### src/rtl/rvcpu_mem_pkg.sv
// Shared load/store encodings, FSM state codes and access-size helpers for the MEM stage.
package rvcpu_mem_pkg;

    localparam logic [2:0] LD_NONE = 3'd0;
    localparam logic [2:0] LD_LB   = 3'd1;
    localparam logic [2:0] LD_LBU  = 3'd2;
    localparam logic [2:0] LD_LH   = 3'd3;
    localparam logic [2:0] LD_LHU  = 3'd4;
    localparam logic [2:0] LD_LW   = 3'd5;
    localparam logic [2:0] LD_LWU  = 3'd6;
    localparam logic [2:0] LD_LD   = 3'd7;

    localparam logic [2:0] ST_NONE = 3'd0;
    localparam logic [2:0] ST_SB   = 3'd1;
    localparam logic [2:0] ST_SH   = 3'd2;
    localparam logic [2:0] ST_SW   = 3'd3;
    localparam logic [2:0] ST_SD   = 3'd4;

    localparam logic [0:0] S_IDLE = 1'b0;
    localparam logic [0:0] S_WAIT = 1'b1;

    localparam logic [1:0] SZ_B = 2'd0;
    localparam logic [1:0] SZ_H = 2'd1;
    localparam logic [1:0] SZ_W = 2'd2;
    localparam logic [1:0] SZ_D = 2'd3;

    // Offset bits that remain meaningful for a naturally aligned access of this size.
    function automatic logic [2:0] align_mask(input logic [1:0] sz);
        case (sz)
            SZ_B:    align_mask = 3'b111;
            SZ_H:    align_mask = 3'b110;
            SZ_W:    align_mask = 3'b100;
            default: align_mask = 3'b000;
        endcase
    endfunction

    function automatic logic [1:0] load_size(input logic [2:0] ctrl);
        case (ctrl)
            LD_LB, LD_LBU: load_size = SZ_B;
            LD_LH, LD_LHU: load_size = SZ_H;
            LD_LW, LD_LWU: load_size = SZ_W;
            default:       load_size = SZ_D;
        endcase
    endfunction

    function automatic logic [1:0] store_size(input logic [2:0] ctrl);
        case (ctrl)
            ST_SB:   store_size = SZ_B;
            ST_SH:   store_size = SZ_H;
            ST_SW:   store_size = SZ_W;
            default: store_size = SZ_D;
        endcase
    endfunction

    function automatic logic [7:0] be_base(input logic [1:0] sz);
        case (sz)
            SZ_B:    be_base = 8'h01;
            SZ_H:    be_base = 8'h03;
            SZ_W:    be_base = 8'h0F;
            default: be_base = 8'hFF;
        endcase
    endfunction

endpackage

### src/rtl/mem_load_align.sv
// Load data alignment: shift the addressed lane down, truncate to access size, sign/zero extend.
module mem_load_align
    import rvcpu_mem_pkg::*;
#(
    parameter int XLEN = 64
) (
    input  logic [XLEN-1:0] rdata,
    input  logic [2:0]      off,
    input  logic [2:0]      dm_rd_ctrl,
    output logic [XLEN-1:0] data
);

    logic [XLEN-1:0] sh;

    assign sh = rdata >> {off, 3'b000};

    always_comb begin
        data = '0;
        case (dm_rd_ctrl)
            LD_LB:   data = {{(XLEN-8){sh[7]}}, sh[7:0]};
            LD_LBU:  data = {{(XLEN-8){1'b0}}, sh[7:0]};
            LD_LH:   data = {{(XLEN-16){sh[15]}}, sh[15:0]};
            LD_LHU:  data = {{(XLEN-16){1'b0}}, sh[15:0]};
            LD_LW:   data = {{(XLEN-32){sh[31]}}, sh[31:0]};
            LD_LWU:  data = {{(XLEN-32){1'b0}}, sh[31:0]};
            LD_LD:   data = sh;
            default: data = '0;
        endcase
    end

endmodule

### src/rtl/pipeline_mem_stage.sv
// RV64 MEM stage: dmem request/ready handshake, load alignment, upstream stall, MEM/WB register.
// Optional misaligned-access trap flag enabled by defining MEM_MISALIGN_CHECK_EN.
module pipeline_mem_stage
    import rvcpu_mem_pkg::*;
#(
    parameter int XLEN = 64,
    parameter int BE_W = XLEN / 8
) (
    input  logic            clk,
    input  logic            reset,
    input  logic [XLEN-1:0] pc_out,
    input  logic [XLEN-1:0] alu_result_EX,
    input  logic [XLEN-1:0] reg_data2_MEM,
    input  logic [4:0]      rd_MEM,
    input  logic            rf_wr_en_EX,
    input  logic [1:0]      rf_wr_sel_EX,
    input  logic [2:0]      dm_rd_ctrl_EX,
    input  logic [2:0]      dm_wr_ctrl_EX,
    input  logic            dmem_ready,
    input  logic [XLEN-1:0] dmem_rdata,
    output logic            dmem_req,
    output logic            dmem_we,
    output logic [XLEN-1:0] dmem_addr,
    output logic [XLEN-1:0] dmem_wdata,
    output logic [BE_W-1:0] dmem_be,
    output logic            stall_MEM,
    output logic [XLEN-1:0] pc_WB,
    output logic [XLEN-1:0] alu_result_WB,
    output logic [XLEN-1:0] mem_rdata_WB,
    output logic [4:0]      rd_WB,
    output logic            rf_wr_en_WB,
    output logic [1:0]      rf_wr_sel_WB,
    output logic            misalign_MEM
);

    logic            is_store;
    logic            is_load;
    logic            mem_raw;
    logic            misalign;
    logic            mem_op;
    logic [1:0]      sz;
    logic [2:0]      off;
    logic [2:0]      eff_off;
    logic [XLEN-1:0] ld_data;
    logic [0:0]      state;
    logic [0:0]      state_nxt;

    // Store codes 5-7 are not stores; a valid store overrides any simultaneous load.
    assign is_store = (dm_wr_ctrl_EX >= ST_SB) && (dm_wr_ctrl_EX <= ST_SD);
    assign is_load  = (dm_rd_ctrl_EX != LD_NONE) && !is_store;
    assign mem_raw  = is_store || is_load;
    assign sz       = is_store ? store_size(dm_wr_ctrl_EX) : load_size(dm_rd_ctrl_EX);
    assign off      = alu_result_EX[2:0];

`ifdef MEM_MISALIGN_CHECK_EN
    assign misalign = mem_raw && ((off & ~align_mask(sz)) != 3'b000);
    assign eff_off  = off;
`else
    // Without the check, low offset bits below natural alignment are silently dropped.
    assign misalign = 1'b0;
    assign eff_off  = off & align_mask(sz);
`endif

    assign mem_op    = mem_raw && !misalign;
    assign dmem_req  = mem_op;
    assign dmem_we   = is_store && mem_op;
    assign stall_MEM = mem_op && !dmem_ready;
    assign dmem_addr = {alu_result_EX[XLEN-1:3], 3'b000};
    assign dmem_be   = dmem_we ? BE_W'(be_base(sz) << eff_off) : '0;

    always_comb begin
        dmem_wdata = '0;
        case (dm_wr_ctrl_EX)
            ST_SB:   dmem_wdata = {(XLEN/8){reg_data2_MEM[7:0]}};
            ST_SH:   dmem_wdata = {(XLEN/16){reg_data2_MEM[15:0]}};
            ST_SW:   dmem_wdata = {(XLEN/32){reg_data2_MEM[31:0]}};
            ST_SD:   dmem_wdata = reg_data2_MEM;
            default: dmem_wdata = '0;
        endcase
    end

    mem_load_align #(.XLEN(XLEN)) u_align (
        .rdata      (dmem_rdata),
        .off        (eff_off),
        .dm_rd_ctrl (dm_rd_ctrl_EX),
        .data       (ld_data)
    );

    // The handshake outputs are purely combinational; the state only tracks an outstanding request.
    always_comb begin
        state_nxt = state;
        case (state)
            S_IDLE:  if (mem_op && !dmem_ready) state_nxt = S_WAIT;
            default: if (dmem_ready) state_nxt = S_IDLE;
        endcase
    end

    always_ff @(posedge clk) begin
        if (reset) begin
            state         <= S_IDLE;
            pc_WB         <= '0;
            alu_result_WB <= '0;
            mem_rdata_WB  <= '0;
            rd_WB         <= '0;
            rf_wr_en_WB   <= 1'b0;
            rf_wr_sel_WB  <= '0;
            misalign_MEM  <= 1'b0;
        end else begin
            state <= state_nxt;
            if (stall_MEM) begin
                rd_WB        <= '0;
                rf_wr_en_WB  <= 1'b0;
                misalign_MEM <= 1'b0;
            end else begin
                pc_WB         <= pc_out;
                alu_result_WB <= alu_result_EX;
                mem_rdata_WB  <= (is_load && !misalign) ? ld_data : '0;
                rd_WB         <= rd_MEM;
                rf_wr_en_WB   <= rf_wr_en_EX && !misalign;
                rf_wr_sel_WB  <= rf_wr_sel_EX;
                misalign_MEM  <= misalign;
            end
        end
    end

endmodule

### config.mk
export PLATFORM = asap7
export DESIGN_NAME = pipeline_mem_stage
export DESIGN_NICKNAME = d
export VERILOG_FILES = /design/src/rtl/rvcpu_mem_pkg.sv /design/src/rtl/mem_load_align.sv /design/src/rtl/pipeline_mem_stage.sv
export SDC_FILE = /design/constraint.sdc
export NUM_CORES = 1
export LEC_CHECK = 0
export ABC_CLOCK_PERIOD_IN_PS = 934
export BUFFER_PORTS_ARGS = -buffer_cell BUFx4_ASAP7_75t_R
export CAP_MARGIN = 0
export CORE_AREA = 1 1 20.1 20.3
export CORNER = TC
export CTS_CLUSTER_SIZE = 25
export DETAILED_ROUTE_END_ITERATION = 10
export DIE_AREA = 0 0 21.1 21.3
export GPL_TIMING_DRIVEN = 1
export PLACE_DENSITY = 0.8
export SYNTH_ARGS = -nofsm -noshare
export SYNTH_HDL_FRONTEND = slang
export SYNTH_SLANG_ARGS = --single-unit
### constraint.sdc
# times in ps, capacitances in fF
create_clock -name clk -period 934 [get_ports clk]
set_input_delay 186.8 -clock clk [delete_from_list [all_inputs] [get_ports clk]]
set_output_delay 186.8 -clock clk [all_outputs]
set_load 5 [all_outputs]
==> results.json, run 1 <==
{
  "power_frac_seq": 0.362,
  "holdBufCountCts": 0,
  "first_pass_iters": 4,
  "drive_above_1_share": 0.516,
  "hold_viol": 0,
  "max_freq_mhz": 1290,
  "wl_m2_um": 1930,
  "ctsResizeCount": 0,
  "crit_path_cell_trace": "BUFx4 -> NOR2x1 -> AND2x2 -> OR3x1 -> BUFx3 -> AND4x1 -> BUFx4",
  "globalplace.congestion": 0.611,
  "grt_overflow_total": 0,
  "ant_nets": 0,
  "hp-start": "mem_rdata_WB[15]$_SDFFE_PP0N_",
  "p_int_uw": 516,
  "drt_iter0_markers": 639,
  "crit_top_cell": "BUFx4",
  "final.setup.tns_ps": 0,
  "layout_min_cycle_time_ps": 775,
  "place_ws_ps": 172,
  "cap_violations": 0,
  "leakage_uw": 0.229,
  "postCtsSetupBuffers": 0,
  "rows": 71,
  "ioPinCount": 613,
  "min_to": "mem_rdata_WB[15]$_SDFFE_PP0N_",
  "netlist_area_um2": 183,
  "diodes": 0,
  "synth_area_leaders": "DFFHQNx1 (32%), OA211x2 (12%), AO21x1 (10%), BUFx2 (8.5%), INVx1 (5.1%)",
  "core_um2": 365,
  "drc": 0,
  "hold_class": "reg2reg",
  "holdPathStages": 2,
  "crit_path_end_kind": "primary output",
  "grt_use_total": 0.158,
  "worstSetupPathType": "in2out",
  "ys_ff_latch": 200,
  "die_w_um": 21.1,
  "cts_tree": "built",
  "powerDensity_nw_per_um2": 3180,
  "cts-htree-levels": 4,
  "netlist_instances": 1521,
  "p_sw_frac": 0.324,
  "rr_startpoint": "mem_rdata_WB[47]$_SDFFE_PP0N_",
  "outcome": "completed",
  "wl_m4_um": 1100,
  "routed_wl_um": 6150,
  "cts_made_buffers": 17,
  "post-synth-top-area-cell": "DFFHQNx1",
  "ir_drop_v": 0.00149,
  "maxSlewViolCount": 0,
  "grt_start_max_net_pins": 103,
  "slowest_delay_ps": 91,
  "final_common_cell": "BUFx4",
  "dieArea_um2": 449,
  "rsz0062_at_grt": "no",
  "die_y_um": 21.3,
  "final_nets": 2216,
  "ys.flop_type": "DFFHQNx1",
  "post-dp-hpwl_um": 4720,
  "clock_sinks": 200,
  "reg2regPathDepth": 4,
  "p_clk_frac": 0.277,
  "top_layer_used": "M6",
  "reg2reg_slack_ps": 787,
  "grt_pass1_vias": 15500,
  "async_flop_share": 0,
  "clk_pin_slew_ps": 18,
  "layout_common_cells": "BUFx4 (609), AO21x1 (216), INVx1 (209)",
  "port_buffers": 608,
  "slew-limit-headroom": 0.0290,
  "synth_warnings": 1,
  "wl_per_cell_um": 2.93,
  "setup_viol": 0,
  "timing.rr.end": "mem_rdata_WB[47]$_SDFFE_PP0N_",
  "start_util": 0.502,
  "grt_pass1_wl_um": 9010,
  "final.period_utilization": 0.830,
  "fin_ws_ps": 159,
  "synth.distinct_cells": 40,
  "cp_data_required_time_ps": 747,
  "crit_arrival_ps": 589,
  "power_frac_comb": 0.361,
  "clock_skew_ps": 0,
  "clock_latency_ps": 87,
  "num_vias": 17500,
  "viasPerCell": 8.33,
  "root_buffer": "BUFx4",
  "area_growth_pct": 31.0,
  "cp_slowest_cell": "AND2x2",
  "synth-seq-area-share": 0.318,
  "cp_max_fo": 74,
  "wl_m3_um": 2740,
  "yosysTopAreaCellShare": 0.318,
  "worst_pin_slew_ps": 311,
  "cp-start-kind": "input port",
  "p_sw_uw": 248,
  "syn_area_per_cell_um2": 0.121,
  "cts_buffer_depth": 2
}
layer usage:
metal,global-route usage,up-vias
M7,0,-
M2,0.344,8936
M4,0.0802,385
M5,0.0577,6
M1,-,6314
M6,0,0
M3,0.296,1839
cell type report:
class / instances / area [µm²]
fill: 1930 / 125
multi-input combinational: 884 / 98.7
timing repair buffer: 623 / 63.4
sequential: 200 / 58.3
inverter: 213 / 9.40
clock buffer: 23 / 4.84
tap: 142 / 4.14
clock inverter: 9 / 1.11
tie: 4 / 0.175
sequential cells by signal (all words and copies together), names as in the netlist:
register / flops
alu_result_WB: 64
rf_wr_sel_WB: 2
rd_WB: 5
rf_wr_en_WB: 1
pc_WB: 64
mem_rdata_WB: 64
worst max-delay path by stage:
stage,end,from,cells after the start,slack [ps]
2_1_floorplan,stall_MEM,dm_wr_ctrl_EX[2],8,300
3_3_place_gp,dmem_be[2],dm_wr_ctrl_EX[1],7,179
3_5_place_dp,dmem_be[2],dm_wr_ctrl_EX[1],7,172
4_1_cts,dmem_be[2],dm_wr_ctrl_EX[1],7,172
5_1_grt,dmem_be[2],dm_wr_ctrl_EX[1],7,153
6_report,dmem_be[2],dm_wr_ctrl_EX[1],7,159
through the flow:
| step | util | hold WS, ps | instances | cell area, µm² | power [µW] |
|---|---|---|---|---|---|
| 6_report | 0.657 | 64.0 | 2098 | 240 | 764 |
| 5_1_grt | 0.657 | 67.2 | 2098 | 240 | 781 |
| 4_1_cts | 0.657 | 64.7 | 2098 | 240 | 764 |
| 3_5_place_dp | 0.641 | 64.8 | 2066 | 234 | 559 |
| 3_3_place_gp | 0.641 | 64.0 | 2066 | 234 | 558 |
| 2_1_floorplan | - | 69.6 | 1524 | 183 | 469 |
synth_stat cells (11+ instances only):
library cell	number
OR3x1	15
AOI22x1	15
AND3x1	40
INVx1	212
AO32x1	25
AO221x1	44
AO22x1	55
AO211x2	11
DFFHQNx1	200
OA211x2	181
AO21x1	216
BUFx2	214
OA21x2	69
AND4x1	53
AOI211x1	32
AND2x2	56
power groups by stage:
stage          clock network, µW  registers, µW  logic (µW)
4_1_cts                      213            277         275
3_5_place_dp                   0            286         274
6_report                     212            276         276
3_3_place_gp                   0            285         273
2_1_floorplan                  0            285         184
5_1_grt                      220            277         284
cells by family (layout without fill, tap and decap cells):
| logic type | count (synthesis) | in the layout | share of synthesized area |
|---|---|---|---|
| flops | 200 | 200 | 0.318 |
| buf+inv | 436 | 868 | 0.143 |
| compound gates | 691 | 691 | 0.439 |
| simple gates | 191 | 191 | 0.0980 |
| other cells | 1 | 4 | 0.000239 |
| xor+xnor | 2 | 2 | 0.00183 |
worst max-delay path: cells and delay by family:
kind / cells / cell delay [ps]
AND/OR/NAND/NOR: 4 / 235
buffers and inverters: 3 / 146
Power figures use the tool's default switching activity.
==> run 2: changes to the inputs <==
ABC_CLOCK_PERIOD_IN_PS = 770   (was 934)
CORE_AREA = unset   (was 1 1 20.1 20.3)
CORE_MARGIN = 1   (was unset)
CORE_UTILIZATION = 50   (was unset)
DIE_AREA = unset   (was 0 0 21.1 21.3)
clock period = 770 ps   (was 934 ps; I/O delays follow)
==> run 2 against run 1 <==
The flow now finishes with violations (slew limit). Via count is 1.0% lower. Clock skew stayed put. Worst hold slack better by 2.2 ps.
==> results.json, run 2 (synthesis gave the netlist of run 1 again) <==
{
  "clock_latency_ps": 86,
  "powerDensity_nw_per_um2": 3780,
  "finalHoldWorstSlack_ps": 66.2,
  "clock_skew_ps": 0,
  "leakage_uw": 0.231,
  "worstSetupPathType": "in2out",
  "first_pass_iters": 5,
  "crit_path_end_kind": "primary output",
  "holdBufCountCts": 0,
  "place_inst": 2067,
  "violations": "slew limit",
  "power_uw": 913,
  "root_buffer": "BUFx4",
  "maxSlewViolCount": 42,
  "clock_sinks": 200,
  "wl_per_cell_um": 2.92,
  "ant_nets": 0,
  "grt_start_max_net_pins": 176,
  "layout_min_cycle_time_ps": 642,
  "final.period_utilization": 0.834,
  "cap_violations": 0,
  "rsz0062_at_grt": "no",
  "holdPathStages": 2,
  "num_vias": 17300,
  "final_nets": 2221,
  "area_growth_pct": 32.0,
  "rr_startpoint": "mem_rdata_WB[47]$_SDFFE_PP0N_",
  "final_common_cell": "BUFx4",
  "layout_common_cells": "BUFx4 (609), AO21x1 (216), INVx1 (209)",
  "dieArea_um2": 447,
  "drive_above_1_share": 0.518,
  "cp_slowest_cell": "OA31x2",
  "core_um2": 361,
  "wl_m2_um": 1930,
  "rows": 70,
  "cts_buffer_depth": 2,
  "ir_drop_v": 0.00187,
  "viasPerCell": 8.24,
  "routed_wl_um": 6140,
  "min_to": "mem_rdata_WB[15]$_SDFFE_PP0N_",
  "hold_class": "reg2reg",
  "grt_use_total": 0.159,
  "cts-htree-levels": 4,
  "globalplace.congestion": 0.632,
  "ioPinCount": 613,
  "postCtsSetupBuffers": 0,
  "max_freq_mhz": 1560,
  "setup_viol": 0,
  "die_w_um": 21.1,
  "drt_iter0_markers": 568,
  "cp-start-kind": "input port",
  "drc": 0,
  "post-dp-hpwl_um": 4650,
  "cp_max_fo": 30,
  "port_buffers": 608,
  "grt_pass1_wl_um": 9020,
  "grt_pass1_vias": 15400,
  "crit_path_cell_trace": "BUFx4 -> NOR2x1 -> OA31x2 -> OR3x1 -> AND2x2 -> AND2x2 -> BUFx4",
  "grt_overflow_total": 0,
  "wl_m4_um": 1090,
  "slew-limit-headroom": -0.0451,
  "hp-start": "mem_rdata_WB[15]$_SDFFE_PP0N_",
  "layout.cells.non_filler": 2101,
  "fin_ws_ps": 128,
  "cts_tree": "built",
  "final.setup.tns_ps": 0,
  "outcome": "complete, but fails checks",
  "start_util": 0.507,
  "wl_m3_um": 2750,
  "hold_viol": 0,
  "slowest_delay_ps": 66,
  "worst_pin_slew_ps": 334,
  "cts_made_buffers": 17,
  "reg2regPathDepth": 4,
  "top_regs": "alu_result_WB: 64 flops, mem_rdata_WB: 64 flops, pc_WB: 64 flops",
  "clk_pin_slew_ps": 18,
  "timing.rr.end": "mem_rdata_WB[47]$_SDFFE_PP0N_",
  "reg2reg_slack_ps": 629,
  "die_y_um": 21.1,
  "place_ws_ps": 131,
  "crit_arrival_ps": 488,
  "diodes": 0,
  "ctsResizeCount": 0,
  "cp_data_required_time_ps": 616
}
==> run 2: changes by cell type in the layout (fill, tap and decap cells not counted), sizes merged <==
| cell | before | now |
|---|---|---|
| BUF | 646 | 647 |
| INV | 221 | 220 |
| CKINVDC | 1 | 6 |
==> run 2: layer usage <==
layer  vias to the layer above  track usage
M1                        6324            -
M4                         340       0.0906
M6                           0            0
M3                        1770        0.299
M2                        8867        0.335
M7                           -            0
M5                           2       0.0558
==> run 2: worst max path at each step <==
stage / start / endpoint / slack [ps] / cells past startpoint
4_1_cts: dm_wr_ctrl_EX[1] / dmem_be[4] / 137 / 7
2_1_floorplan: dm_wr_ctrl_EX[2] / stall_MEM / 202 / 8
5_1_grt: dm_wr_ctrl_EX[1] / dmem_be[4] / 122 / 7
6_report: dm_wr_ctrl_EX[1] / dmem_be[4] / 128 / 7
3_3_place_gp: dm_wr_ctrl_EX[1] / mem_rdata_WB[48]$_SDFFE_PP0N_ / 138 / 10
3_5_place_dp: dm_wr_ctrl_EX[1] / mem_rdata_WB[53]$_SDFFE_PP0N_ / 131 / 10
==> run 2: through the flow <==
stage | utilization | area, µm²
floorplan | - | 183
global placement | 0.649 | 235
detailed placement | 0.649 | 235
CTS | 0.667 | 241
global route | 0.669 | 242
finish | 0.669 | 242
==> run 2: final cells by class <==
type	count	area [µm²]
Timing Repair Buffer	628	64.8
Multi-Input combinational cell	884	98.7
Tap cell	140	4.08
Fill cell	1931	119
Clock inverter	13	2.73
Sequential cell	200	58.3
Inverter	213	9.40
Clock buffer	19	3.65
Tie cell	4	0.175
==> run 2: power breakdown <==
part | switching [µW] | total, µW | internal (µW) | leakage, µW
combinational | 176 | 337 | 161 | 0.178
clock | 131 | 241 | 110 | 0.00740
sequential | 5.63 | 335 | 329 | 0.0450
==> run 2: critical path, delay by kind of cell <==
family | cells | cell delay (ps)
compound gates | 1 | 66
buf+inv | 2 | 70
simple gates | 4 | 191
==> run 3: changes to the inputs <==
ABC_CLOCK_PERIOD_IN_PS = 514   (was 770)
CORE_UTILIZATION = 45   (was 50)
PLACE_DENSITY = 0.76   (was 0.8)
clock period = 514 ps   (was 770 ps; I/O delays follow)
==> run 3 against run 2 <==
Critical path type unchanged. The flow still finishes with violations (slew limit). Worst hold slack lost 30 ps. Register-to-register slack lost 270 ps. Via count grew 1.6%. Die area grew 10%. Combinational power grew 51%.
==> results.json, run 3 (synthesis gave the netlist of run 1 again) <==
{
  "outcome": "complete, but fails checks",
  "violations": "slew limit",
  "cp_max_fo": 45,
  "postCtsSetupBuffers": 0,
  "dieArea_um2": 492,
  "grt_start_max_net_pins": 176,
  "place_inst": 2093,
  "viasPerCell": 8.28,
  "layout_min_cycle_time_ps": 484,
  "die_y_um": 22.2,
  "drc": 0,
  "wl_m3_um": 2740,
  "num_vias": 17600,
  "ir_drop_v": 0.00237,
  "grt_pass1_vias": 15500,
  "hold_class": "in2reg",
  "p_clk_frac": 0.254,
  "max_freq_mhz": 2070,
  "final_common_cell": "BUFx4",
  "routed_wl_um": 6230,
  "core_um2": 402,
  "rows": 74,
  "grt_overflow_total": 0,
  "wl_m4_um": 1150,
  "clock_sinks": 200,
  "ctsResizeCount": 0,
  "maxSlewViolCount": 20,
  "cts_buffer_depth": 2,
  "cts_tree": "built",
  "ant_nets": 0,
  "worst_pin_slew_ps": 332,
  "first_pass_iters": 5,
  "grt_use_total": 0.145,
  "die_w_um": 22.2,
  "globalplace.congestion": 0.638,
  "cp_data_required_time_ps": 411,
  "area_growth_pct": 32.1,
  "clock_latency_ps": 87,
  "cp-start-kind": "input port",
  "p_sw_frac": 0.323,
  "setup_viol": 0,
  "cts-htree-levels": 4,
  "leakage_uw": 0.232,
  "drive_above_1_share": 0.521,
  "cts_made_buffers": 17,
  "final.setup.tns_ps": 0,
  "p_sw_uw": 438,
  "diodes": 0,
  "post-dp-hpwl_um": 4800,
  "layout.cells.non_filler": 2123,
  "hp-start": "rf_wr_en_EX",
  "crit_arrival_ps": 381,
  "drt_iter0_markers": 573,
  "power_frac_comb": 0.375,
  "rr_startpoint": "mem_rdata_WB[47]$_SDFFE_PP0N_",
  "p_int_uw": 917,
  "hold_viol": 0,
  "cap_violations": 0,
  "start_util": 0.455,
  "clock_skew_ps": 0,
  "port_buffers": 608,
  "final.period_utilization": 0.941,
  "crit_start": "dm_wr_ctrl_EX[0]",
  "holdBufCountCts": 0,
  "root_buffer": "BUFx4",
  "grt_pass1_wl_um": 8950,
  "ioPinCount": 613,
  "slew-limit-headroom": -0.0387,
  "clk_pin_slew_ps": 17,
  "layout_common_cells": "BUFx4 (609), AO21x1 (216), INVx1 (209)",
  "power_frac_seq": 0.371,
  "wl_m2_um": 1950,
  "wl_per_cell_um": 2.94,
  "final_nets": 2237,
  "worstSetupPathType": "in2out",
  "top_regs": "alu_result_WB: 64 flops, mem_rdata_WB: 64 flops, pc_WB: 64 flops",
  "powerDensity_nw_per_um2": 5590,
  "rsz0062_at_grt": "no",
  "crit_path_end_kind": "primary output",
  "power_uw": 1350
}
run 3: path summary, 6_finish.rpt:
| kind | to | cells after the start | slack (ps) |
|---|---|---|---|
| worst min register to register | mem_rdata_WB[15]$_SDFFE_PP0N_ | 2 | 65 |
| worst max-delay path | dmem_be[5] | 7 | 30 |
| worst max register to register | mem_rdata_WB[47]$_SDFFE_PP0N_ | 4 | 358 |
| worst min-delay path | rf_wr_en_WB$_SDFF_PP0_ | 2 | 37 |
run 3: metal layers:
layer,share of wire,up-vias,track usage
M1,-,6356,-
M6,0,2,0
M7,0,-,0
M4,0.18,366,0.0748
M3,0.44,1897,0.271
M2,0.31,8963,0.319
M5,0.064,4,0.0501
run 3: power by group through the flow:
stage          clock network [µW]  logic (µW)  registers [µW]
2_1_floorplan                   0         334             518
3_3_place_gp                    0         503             518
3_5_place_dp                    0         504             519
4_1_cts                       347         506             503
5_1_grt                       360         523             503
6_report                      344         508             503
run 3: critical path, cell delays in order:
cell and delay, ps:
BUFx4 22, BUFx3 37, AO31x2 44, OR3x1 53
BUFx10 49, AND3x1 31, BUFx4 30
run 3: area by class of cell:
type                            instances  area (µm²)
Clock buffer                           26        4.52
Clock inverter                          4       0.598
Fill cell                            2129         160
Inverter                              213        9.40
Multi-Input combinational cell        884        98.7
Sequential cell                       200        58.3
Tap cell                              148        4.32
Tie cell                                4       0.175
Timing Repair Buffer                  644        66.1
run 3: per-stage QoR:
step,setup WS (ps),instance area (µm²),hold slack [ps],utilization
after floorplan,48.4,183,69.6,-
after global placement,28.0,237,64.0,0.589
after detailed placement,24.4,237,64.6,0.589
after CTS,36.4,242,33.5,0.602
after global routing,24.1,242,28.3,0.602
final,30.4,242,36.6,0.602
